### src/rtl/vga_tile_display.sv
// VGA display engine: parametrised sync timing, per-pixel tile-map reads and palette lookup.
// Three-slot pipeline (address, tile capture, colour) keeps RGB and both syncs aligned.
module vga_tile_display #(
    parameter int   PIX_DIV   = 2,
    parameter int   H_ACTIVE  = 640,
    parameter int   H_FP      = 16,
    parameter int   H_SYNC    = 96,
    parameter int   H_BP      = 48,
    parameter int   V_ACTIVE  = 480,
    parameter int   V_FP      = 10,
    parameter int   V_SYNC    = 2,
    parameter int   V_BP      = 33,
    parameter logic SYNC_POL  = 1'b0,
    parameter int   CW        = 4,
    parameter int   TW        = 2,
    parameter int   TS        = 5,
    parameter int   GRID_COLS = 20,
    parameter int   GRID_ROWS = 15,
    parameter int   AW        = 10,
    parameter logic [3*CW*(2**TW)-1:0] PALETTE    = 48'hF00_FF0_0F0_000,
    parameter logic [3*CW-1:0]         BORDER_RGB = 12'h444
) (
    input  logic          clk,
    input  logic          reset,
    input  logic [TW-1:0] rdata,
    output logic          re,
    output logic [AW-1:0] raddr,
    output logic [CW-1:0] R_out,
    output logic [CW-1:0] G_out,
    output logic [CW-1:0] B_out,
    output logic          HSync,
    output logic          VSync,
    output logic          vblank,
    output logic          frame_start
);

    localparam int H_TOTAL = H_ACTIVE + H_FP + H_SYNC + H_BP;
    localparam int V_TOTAL = V_ACTIVE + V_FP + V_SYNC + V_BP;
    localparam int HW      = $clog2(H_TOTAL);
    localparam int VW      = $clog2(V_TOTAL);
    localparam int DW      = $clog2(PIX_DIV);
    localparam int PW      = 3 * CW;

    logic [DW-1:0] div;
    logic [HW-1:0] h, h_nx;
    logic [VW-1:0] v, v_nx;
    logic          pix_en, h_wrap, v_wrap;

    logic          n_active, n_in_grid, n_hs, n_vs;
    logic [AW-1:0] row_a, col_a, n_addr;

    logic          s0_active, s0_in_grid, s0_hs, s0_vs;
    logic          s1_active, s1_in_grid, s1_hs, s1_vs;
    logic [TW-1:0] s1_tile;
    logic [PW-1:0] pix_rgb, rgb_q;

    assign pix_en = (div == DW'(PIX_DIV - 1));
    assign h_wrap = (h == HW'(H_TOTAL - 1));
    assign v_wrap = (v == VW'(V_TOTAL - 1));
    assign vblank = (int'(v) >= V_ACTIVE);

    assign R_out = rgb_q[PW-1 -: CW];
    assign G_out = rgb_q[2*CW-1 -: CW];
    assign B_out = rgb_q[CW-1:0];

    // Stage 0 classifies the slot the counters are about to enter, so the read
    // goes out on the same edge that moves the counters there.
    always_comb begin
        h_nx = h_wrap ? '0 : h + HW'(1);
        v_nx = v;
        if (h_wrap) begin
            v_nx = v_wrap ? '0 : v + VW'(1);
        end
        n_active  = (int'(h_nx) < H_ACTIVE) && (int'(v_nx) < V_ACTIVE);
        n_hs      = (int'(h_nx) >= H_ACTIVE + H_FP) && (int'(h_nx) < H_ACTIVE + H_FP + H_SYNC);
        n_vs      = (int'(v_nx) >= V_ACTIVE + V_FP) && (int'(v_nx) < V_ACTIVE + V_FP + V_SYNC);
        n_in_grid = n_active && (int'(h_nx >> TS) < GRID_COLS) && (int'(v_nx >> TS) < GRID_ROWS);
        col_a     = AW'(h_nx >> TS);
        row_a     = AW'(v_nx >> TS);
        n_addr    = row_a * AW'(GRID_COLS) + col_a;
    end

    always_comb begin
        pix_rgb = PALETTE[int'(s1_tile) * PW +: PW];
        if (!s1_in_grid) begin
            pix_rgb = BORDER_RGB;
        end
        if (!s1_active) begin
            pix_rgb = '0;
        end
    end

    // All state, counters and pipeline alike, advances only on pix_en.
    always_ff @(posedge clk) begin
        if (reset) begin
            div         <= '0;
            h           <= '0;
            v           <= '0;
            re          <= 1'b0;
            raddr       <= '0;
            frame_start <= 1'b0;
            s0_active   <= 1'b0;
            s0_in_grid  <= 1'b0;
            s0_hs       <= 1'b0;
            s0_vs       <= 1'b0;
            s1_active   <= 1'b0;
            s1_in_grid  <= 1'b0;
            s1_hs       <= 1'b0;
            s1_vs       <= 1'b0;
            s1_tile     <= '0;
            rgb_q       <= '0;
            HSync       <= ~SYNC_POL;
            VSync       <= ~SYNC_POL;
        end else begin
            re          <= 1'b0;
            frame_start <= 1'b0;
            if (pix_en) begin
                div         <= '0;
                h           <= h_nx;
                v           <= v_nx;
                frame_start <= h_wrap && v_wrap;
                re          <= n_in_grid;
                if (n_in_grid) begin
                    raddr <= n_addr;
                end
                s0_active  <= n_active;
                s0_in_grid <= n_in_grid;
                s0_hs      <= n_hs;
                s0_vs      <= n_vs;
                s1_active  <= s0_active;
                s1_in_grid <= s0_in_grid;
                s1_hs      <= s0_hs;
                s1_vs      <= s0_vs;
                s1_tile    <= rdata;
                rgb_q      <= pix_rgb;
                HSync      <= s1_hs ^ ~SYNC_POL;
                VSync      <= s1_vs ^ ~SYNC_POL;
            end else begin
                div <= div + DW'(1);
            end
        end
    end

endmodule
### config.mk
export PLATFORM = asap7
export DESIGN_NAME = vga_tile_display
export DESIGN_NICKNAME = d
export VERILOG_FILES = /design/src/rtl/vga_tile_display.sv
export SDC_FILE = /design/constraint.sdc
export NUM_CORES = 1
export LEC_CHECK = 0
export ABC_AREA = 1
export BUFFER_PORTS_ARGS = -buffer_cell BUFx2_ASAP7_75t_R
export CORE_MARGIN = 2
export CORE_UTILIZATION = 40
export CORNER = WC
export DETAILED_ROUTE_END_ITERATION = 10
export GPL_TIMING_DRIVEN = 0
export SLEW_MARGIN = 20
export SYNTH_ARGS = -nofsm -noshare
export SYNTH_HDL_FRONTEND = slang
export SYNTH_SLANG_ARGS = --single-unit
### constraint.sdc
# times in ps, capacitances in fF
create_clock -name clk -period 1479 [get_ports clk]
set_clock_uncertainty 20 [all_clocks]
set_input_delay 147.9 -clock clk [delete_from_list [all_inputs] [get_ports clk]]
set_output_delay 147.9 -clock clk [all_outputs]
set_load 5 [all_outputs]
==> flow_summary.toml, run 1 <==
[min_path]
hp-class = "reg -> reg"

[route]
ant_nets = 0
drc_errors = 0
drt_iter0_markers = 37
vias_per_cell = 5.96
routedWlPerCell_um = 1.56
drt_first_pass_iters = 3
vias = 2681
drt-total-wl_um = 704

[critical_path]
start_kind = "flip-flop"
crit_fanout = 5
worstPathArrival_ps = 858
cpMaxStageDelayCell = "DFFHQNx1"
crit_buf_inv = 2
crit_required_ps = 1527
crit_chain = "NOR2x2 -> NAND3x2 -> NOR3x1 -> NAND3x1 -> XOR2x2 -> NAND2x2 -> XOR2x2 -> FAx1 -> INVx1 -> AOI21x1 -> NOR2x1 -> NAND3x1 -> FAx1 -> INVx1 -> AOI21x1 -> OA21x2"
critPathKind = "reg -> reg"
critPathCaptureType = "flip-flop"
critPathMaxStageDelay_ps = 122
cpLargestDelayFamily = "simple AND/OR/NAND/NOR gates"

[global_route]
grt_pass1_wl_mm = 1.18
grt_util_all_layers_pct = 4.31
grt_max_degree = 16
grt_pass1_vias = 2504
overflow = 0

[timing]
fmax_mhz = 1230
maxSlewViolCount = 0
worst_pin_slew_ps = 114
tns_ps = 0
rsz0062_at_grt = "no"
whs_ps = 58.8
finalSetupViolCount = 0
hold_viol = 0
fin_crit_ps = 810
fin_crit_sh_pct = 54.8
slew_headroom_pct = 64.3

[placed_design]
gp_congestion = 0.557
detailed_place_hpwl_um = 586
io_buffers = 27

[cells_and_area]
layout_common_cells = "63 x INVx1, 53 x BUFx2, 48 x DFFHQNx1"
fillers = 542
final_common_cell = "INVx1"
diodes = 0
nets = 383
area_growth_syn_to_layout_pct = 13.1
drive_above_1_share_pct = 29.8

[die]
start_util_pct = 41.6
die_height_um = 14.3
fp.dieW_um = 14.3
die_area_um2 = 204
std_cell_rows = 37
core_um2 = 102
io-pin-count = 31

[synth]
ys.warnings.count = 1
ys_top_cells_by_area = "DFFHQNx1 33%, AOI21x1 6.9%, INVx1 6.5%"
synthesis.area_um2 = 42.4
yosysSeqAreaShare_pct = 33.0
yosysTopAreaCellShare_pct = 33.0
ys_seq_elements = 48
synthCells = 339
netlist-cell-type-count = 37
syn_area_per_cell_um2 = 0.125
yosysTopAreaCell = "DFFHQNx1"

[power_and_ir_drop]
leakage_nw = 614
vdd_drop_max_mv = 0.796
p_per_area_nw_per_um2 = 1290

[clock_tree]
htree_levels = 2
cts_tree = "done"
clk_latency_ps = 86
cts.clk_slew.worst_paths_ps = 68
cts.sinks = 48
cts_buffers = 5
clockRootBuffer = "BUFx2"
hold_buffers = 0
ctsResizeCount = 0
post-cts-setup-buffer-count = 0
cts_buffer_depth = 2

[run_status]
status = "complete, no violations"

[job]
maxCapViolCount = 0
## power breakdown
group,total [mW],switching (mW),internal [mW]
logic,0.00608,0.00349,0.00214
clock network,0.0243,0.00996,0.0143
registers,0.0315,0.000423,0.0310
## metal layers
metal | track usage [%] | vias to the layer above | part of all wire (%) | routed length, um
M1 | - | 1136 | - | -
M2 | 9.83 | 1435 | 44 | 312
M3 | 8.53 | 87 | 47 | 334
M4 | 1.36 | 23 | 5.5 | 39
M5 | 1.12 | 0 | 2.4 | 17
M6 | 0 | 0 | 0 | 0
M7 | 0 | - | 0 | 0
## registers in the layout, indices dropped and copies added (netlist names)
signal and flops:
s1_vs 1, raddr 10, h 10, s0_active 1, s0_vs 1, s1_tile 2, s1_hs 1, div 1
VSync 1, HSync 1, s0_hs 1, re 1, v 10, s1_active 1, rgb_q 5, frame_start 1
## cell families (layout without fill, tap and decap cells)
family          after synthesis  in the layout  synth area share, %
simple gates                 95             95                 24.3
buf+inv                      93            128                 12.4
compound gates               85             85                 23.4
flops                        48             48                 33.0
xor+xnor                     13             13                 4.91
fa+ha+maj                     4              4                 1.92
other cells                   1              3                0.103
## worst reg2reg max path, delay by kind of cell, from the launching register on
family / cells / stage delay [ps]
adders and majority gates: 2 / 118
buffers and inverters: 2 / 53
DFF: 1 / 122
AOI/OAI and AO/OA: 3 / 77
xor gates and xnor gates: 2 / 118
and+or+nand+nor: 7 / 283
## Yosys cell counts
| master | instances |
|---|---|
| INVx1 | 63 |
| DFFHQNx1 | 48 |
| AOI21x1 | 25 |
| NAND2x1 | 25 |
| BUFx2 | 21 |
| NOR2x1 | 20 |
| OAI21x1 | 17 |
| AO22x1 | 16 |
| XOR2x2 | 13 |
| OA21x2 | 10 |
| NAND3x1 | 8 |
| AND2x2 | 7 |
| AO32x1 | 7 |
| NOR2x2 | 7 |
| OR3x1 | 7 |
| AND3x1 | 5 |
| AO21x1 | 5 |
| FAx1 | 4 |
| INVx2 | 4 |
| NAND2x2 | 4 |
| AND4x1 | 3 |
| NOR3x1 | 3 |
| AOI22x1 | 2 |
| NAND3x2 | 2 |
| AND2x4 | 1 |
| AND5x1 | 1 |
| AO21x2 | 1 |
| BUFx12f | 1 |
| BUFx3 | 1 |
| BUFx4f | 1 |
| BUFx8 | 1 |
| INVx4 | 1 |
| OA211x2 | 1 |
| OAI22x1 | 1 |
| OR2x2 | 1 |
| OR4x1 | 1 |
| TIELOx1 | 1 |
## path summary, 6_finish.rpt
path                                         endpoint  cells past startpoint  slack, ps          startpoint
worst max-delay path            raddr[8]$_SDFFE_PP0P_                     16        669   h[1]$_SDFFE_PP0P_
worst min-delay path               HSync$_SDFFE_PP1P_                      2         59  s1_hs$_SDFFE_PP0P_
worst max register to register  raddr[8]$_SDFFE_PP0P_                     16        669   h[1]$_SDFFE_PP0P_
worst min register to register     HSync$_SDFFE_PP1P_                      2         59  s1_hs$_SDFFE_PP0P_
## area by class of cell
| class | instances | area [um2] | share of cell area (%) |
|---|---|---|---|
| tie cells | 3 | 0.131 | 0.273 |
| well taps | 74 | 2.16 | 4.50 |
| inverters | 68 | 3.08 | 6.41 |
| clock buffers | 8 | 1.36 | 2.83 |
| repair buffers | 27 | 1.97 | 4.10 |
| flip-flops and latches | 48 | 14.0 | 29.2 |
| multi-input cells | 197 | 23.1 | 48.2 |
| plain buffers | 25 | 2.17 | 4.53 |
## stage by stage
| stage | power, mW | utilization (%) | instance area, um2 | worst slack [ps] | std cells |
|---|---|---|---|---|---|
| 2_1_floorplan | 0.0377 | - | 42.5 | 729 | 341 |
| 3_3_place_gp | 0.0389 | 45.7 | 46.6 | 675 | 442 |
| 3_5_place_dp | 0.0390 | 45.7 | 46.6 | 675 | 442 |
| 4_1_cts | 0.0624 | 47.1 | 48.0 | 662 | 450 |
| 5_1_grt | 0.0636 | 47.1 | 48.0 | 623 | 450 |
| 6_report | 0.0619 | 47.1 | 48.0 | 669 | 450 |
Power figures use the tool's default switching activity.
==> run 2: changes to the inputs <==
- clock period: 1479 -> 670 ps (I/O delays scaled with it)
==> flow_summary.toml, run 2 (synthesis gave the netlist of run 1 again) <==
[critical_path]
worstPathArrival_ps = 777
start_kind = "flip-flop"
cpLargestDelayFamily = "simple AND/OR/NAND/NOR gates"
crit_buf_inv = 3
critPathMaxStageDelay_ps = 107
crit_required_ps = 717
cpMaxStageDelayCell = "DFFHQNx1"
crit_chain = "NOR2x2 -> NAND3x2 -> NOR3x1 -> BUFx3 -> XOR2x2 -> NAND2x2 -> AO21x1 -> FAx1 -> INVx1 -> AOI21x1 -> NOR2x1 -> NAND3x1 -> FAx1 -> INVx1 -> AOI21x1 -> OA21x2"
crit_fanout = 4
critPathKind = "reg -> reg"
critPathCaptureType = "flip-flop"

[clock_tree]
cts.sinks = 48
cts_buffers = 5
cts_buffer_depth = 2
clk_latency_ps = 88
cts.clk_slew.worst_paths_ps = 75
cts_tree = "done"
clockRootBuffer = "BUFx2"
htree_levels = 2

[timing]
hold_viol = 0
fin_crit_ps = 730
layout_setup_ws_ps = -59.9
fmax_mhz = 1370
rsz0062_at_grt = "yes"
worst_pin_slew_ps = 100
finalSetupViolCount = 2
slew_headroom_pct = 68.7
tns_ps = -88.9
fin_crit_sh_pct = 109
whs_ps = 28.2
maxSlewViolCount = 0

[route]
m4_length_um = 40
drt_iter0_markers = 55
wl_m2_um = 332
drc_errors = 0
drt-total-wl_um = 760
dr_wl_m3_um = 372
vias_per_cell = 5.79
vias = 2867
ant_nets = 0
drt_first_pass_iters = 3
routedWlPerCell_um = 1.54

[cells_and_area]
final_common_cell = "BUFx2"
fillers = 568
final_cell_count_no_fill = 495
area_growth_syn_to_layout_pct = 19.8
nets = 428
drive_above_1_share_pct = 38.2
diodes = 0
layout_common_cells = "92 x BUFx2, 62 x INVx1, 48 x DFFHQNx1"
finish.utilization_pct = 49.9
largestRegisters = "h (10), raddr (10), v (10)"

[power_and_ir_drop]
comb_power_share_pct = 11.8
intPower_mw = 0.0819
vdd_drop_max_mv = 0.900
leakage_nw = 682
p_per_area_nw_per_um2 = 2250
switching_share_pct = 27.9
power_frac_clock_pct = 27.6
seqPwrFrac_pct = 60.6
switchingPower_mw = 0.0320

[placed_design]
dp_slack_ps = -139
io_buffers = 27
detailed_place_hpwl_um = 591
gp_congestion = 0.563
dp.cells = 442

[job]
maxCapViolCount = 0

[die]
std_cell_rows = 37
die_area_um2 = 204
core_um2 = 102
die_height_um = 14.3
io-pin-count = 31
start_util_pct = 41.6
fp.dieW_um = 14.3

[global_route]
grt_pass1_vias = 2672
grt_util_all_layers_pct = 4.55
overflow = 0
grt_max_degree = 17
grt_pass1_wl_mm = 1.26

[min_path]
hp-class = "in -> reg"

[run_status]
violations = "setup timing"
status = "finished, violations left"
## run 2: layout make-up
type	instances	area, um2	share of cell area (%)
multi-input cells	197	23.3	45.9
repair buffers	72	5.34	10.5
plain buffers	25	2.17	4.27
clock buffers	5	0.365	0.717
flip-flops and latches	48	14.0	27.5
inverters	68	3.09	6.08
well taps	74	2.16	4.24
clock inverters	3	0.277	0.545
tie cells	3	0.131	0.258
## run 2: path summary, 6_finish.rpt
| kind | start | end | slack, ps | cells past startpoint |
|---|---|---|---|---|
| setup reg to reg | h[0]$_SDFFE_PP0P_ | raddr[8]$_SDFFE_PP0P_ | -60 | 16 |
| hold reg to reg | HSync$_SDFFE_PP1P_ | HSync$_SDFFE_PP1P_ | 60 | 1 |
| hold / removal | reset | raddr[0]$_SDFFE_PP0P_ | 28 | 4 |
| setup / recovery | h[0]$_SDFFE_PP0P_ | raddr[8]$_SDFFE_PP0P_ | -60 | 16 |
## run 2: power groups by stage
| stage | combinational [mW] | clock (mW) | sequential, mW |
|---|---|---|---|
| 2_1_floorplan | 0.0105 | 0 | 0.0721 |
| 3_3_place_gp | 0.0130 | 0 | 0.0722 |
| 3_5_place_dp | 0.0131 | 0 | 0.0723 |
| 4_1_cts | 0.0136 | 0.0321 | 0.0694 |
| 5_1_grt | 0.0145 | 0.0339 | 0.0696 |
| 6_report | 0.0136 | 0.0316 | 0.0694 |
## run 2: through the flow
stage	total power [mW]	area, um2
finish	0.115	50.8
global route	0.118	50.8
CTS	0.115	49.4
detailed placement	0.0853	46.6
global placement	0.0852	46.6
floorplan	0.0826	42.5
## run 2: timing repair
item                                    in CTS  in global routing
resized for setup                            4                  2
setup buffers                               24                 17
pin swaps                                   14                 15
hold buffers                                 2                  2
endpoints found under the setup margin       4                  4
endpoints found under the hold margin        2                  2
## run 2: worst register-to-register path: stages, from the launching register on
cell      delay (ps)
DFFHQNx1         107
NOR2x2            38
NAND3x2           45
NOR3x1            41
BUFx3             37
XOR2x2            56
NAND2x2           20
AO21x1            46
FAx1              46
INVx1             27
AOI21x1           24
NOR2x1            25
NAND3x1           39
FAx1              62
INVx1             22
AOI21x1           19
OA21x2            34
## run 2: layer usage
layer  share of wire, %  vias up  GRT usage (%)
M7                    0        -              0
M6                    0        0              0
M5                  2.0        0          0.891
M4                  5.3       20           1.33
M3                   49       90           9.24
M2                   44     1531           10.5
M1                    -     1226              -
==> run 3: changes to the inputs <==
==> constraint.sdc (replaced) <==
# times in ps, capacitances in fF
create_clock -name clk -period 670 [get_ports clk]
set_clock_uncertainty 20 [all_clocks]
set_input_delay 33.5 -clock clk [delete_from_list [all_inputs] [get_ports clk]]
set_output_delay 33.5 -clock clk [all_outputs]
set_load 5 [all_outputs]
==> flow_summary.toml, run 3 (synthesis gave the netlist of run 1 again) <==
[run_status]
status = "finished, violations left"
violations = "setup timing"

[global_route]
m2_usage_pct = 10.5
overflow = 0
grt_util_all_layers_pct = 4.55
m3_usage_pct = 9.21
grt_use_m4_pct = 1.33
grt_max_degree = 17
top_usage_layer = "M2"
grt_pass1_vias = 2694
grt_pass1_wl_mm = 1.26

[critical_path]
critPathCaptureType = "flip-flop"
start_kind = "flip-flop"
worstPathArrival_ps = 777
worst-r2r-cell-count = 17
crit_fanout = 4
critPathKind = "reg -> reg"
reg2reg_from = "h[0]$_SDFFE_PP0P_"
rrSetupSlack_ps = -60
r2r-end = "raddr[8]$_SDFFE_PP0P_"
crit_required_ps = 717

[route]
drt_first_pass_iters = 3
ant_nets = 0
routedWlPerCell_um = 1.53
vias_per_cell = 5.84
drc_errors = 0
vias = 2908
drt_iter0_markers = 55
drt-total-wl_um = 762

[cells_and_area]
final_cell_count_no_fill = 498
area_growth_syn_to_layout_pct = 20.3
final_common_cell = "BUFx2"
layout_common_cells = "95 x BUFx2, 62 x INVx1, 48 x DFFHQNx1"
nets = 431
largestRegisters = "h (10), raddr (10), v (10)"
drive_above_1_share_pct = 38.7
diodes = 0

[placed_design]
detailed_place_hpwl_um = 591
io_buffers = 27
dp.cells = 442
gp_congestion = 0.563
dp_slack_ps = -139

[clock_tree]
clockRootBuffer = "BUFx2"
cts_tree = "done"
cts_buffers = 5
htree_levels = 2
cts.clk_slew.worst_paths_ps = 75
cts.sinks = 48
clk_latency_ps = 88
cts_buffer_depth = 2

[min_path]
holdPathEnd = "raddr[0]$_SDFFE_PP0P_"
min_from = "reset"
hold_depth = 5
hp-class = "in -> reg"

[power_and_ir_drop]
leakage_nw = 687
p_per_area_nw_per_um2 = 2250
vdd_drop_max_mv = 0.900
power_mw = 0.115

[die]
io-pin-count = 31
die_area_um2 = 204
std_cell_rows = 37
fp.dieW_um = 14.3
die_height_um = 14.3
core_um2 = 102
start_util_pct = 41.6

[timing]
fin_crit_ps = 730
fmax_mhz = 1370
finalSetupViolCount = 2
fin_crit_sh_pct = 109
rsz0062_at_grt = "yes"
maxSlewViolCount = 0
layout_setup_ws_ps = -59.6
worst_pin_slew_ps = 99.4
hold_viol = 0
slew_headroom_pct = 68.9

[job]
maxCapViolCount = 0
==> run 3: power by group <==
group | switching (mW) | internal (mW) | total [mW]
combinational | 0.00802 | 0.00528 | 0.0138
clock | 0.0232 | 0.00840 | 0.0316
sequential | 0.000838 | 0.0684 | 0.0694
total | 0.0321 | 0.0821 | 0.115
==> run 3: how the worst max path moves through the flow <==
| stage | depth (start not counted) | endpoint | startpoint |
|---|---|---|---|
| finish | 17 | raddr[8]$_SDFFE_PP0P_ | h[0]$_SDFFE_PP0P_ |
| global route | 16 | raddr[8]$_SDFFE_PP0P_ | h[8]$_SDFFE_PP0P_ |
| CTS | 16 | raddr[8]$_SDFFE_PP0P_ | h[2]$_SDFFE_PP0P_ |
| detailed placement | 16 | raddr[8]$_SDFFE_PP0P_ | h[1]$_SDFFE_PP0P_ |
| global placement | 16 | raddr[8]$_SDFFE_PP0P_ | h[1]$_SDFFE_PP0P_ |
| floorplan | 16 | raddr[8]$_SDFFE_PP0P_ | h[1]$_SDFFE_PP0P_ |
==> run 3: through the flow <==
| stage | hold WS, ps | instance area, um2 | setup TNS, ps | util (%) |
|---|---|---|---|---|
| 2_1_floorplan | 27.2 | 42.5 | -105 | - |
| 4_1_cts | 17.0 | 49.7 | -133 | 48.8 |
| 3_3_place_gp | 52.8 | 46.6 | -275 | 45.7 |
| 5_1_grt | 15.4 | 51.1 | -206 | 50.1 |
| 3_5_place_dp | 53.7 | 46.6 | -293 | 45.7 |
| 6_report | 16.9 | 51.1 | -88.0 | 50.1 |
==> run 3: cell type report <==
| type | instances | area, um2 |
|---|---|---|
| Buffer | 25 | 2.17 |
| Clock buffer | 5 | 0.365 |
| Clock inverter | 3 | 0.277 |
| Fill cell | 567 | 50.9 |
| Inverter | 68 | 3.09 |
| Multi-Input combinational cell | 197 | 23.3 |
| Sequential cell | 48 | 14.0 |
| Tap cell | 74 | 2.16 |
| Tie cell | 3 | 0.131 |
| Timing Repair Buffer | 75 | 5.55 |
==> run 3: routing by layer <==
| metal | up-vias | share of wire, % | routed length (um) |
|---|---|---|---|
| M3 | 76 | 49 | 373 |
| M4 | 21 | 4.7 | 36 |
| M1 | 1232 | - | - |
| M2 | 1579 | 44 | 336 |
| M6 | 0 | 0 | 0 |
| M5 | 0 | 2.1 | 16 |
| M7 | - | 0 | 0 |
==> run 3: worst max-delay path: stages, from the launching register on <==
cell and delay [ps]:
DFFHQNx1 107, NOR2x2 37, NAND3x2 45, BUFx3 37
NOR3x1 21, NAND3x1 52, AOI21x1 27, INVx1 22
AO21x1 40, FAx1 37, BUFx3 38, AOI21x1 19
NOR2x1 27, NAND3x1 39, FAx1 62, INVx1 22
AOI21x1 19, OA21x2 34
==> run 3: timing repair <==
action	CTS	global route
endpoints found under the setup margin	4	4
setup buffers	24	17
gates resized for setup	4	2
pin swaps	14	15
hold endpoints to repair	9	0
hold buffers	7	0
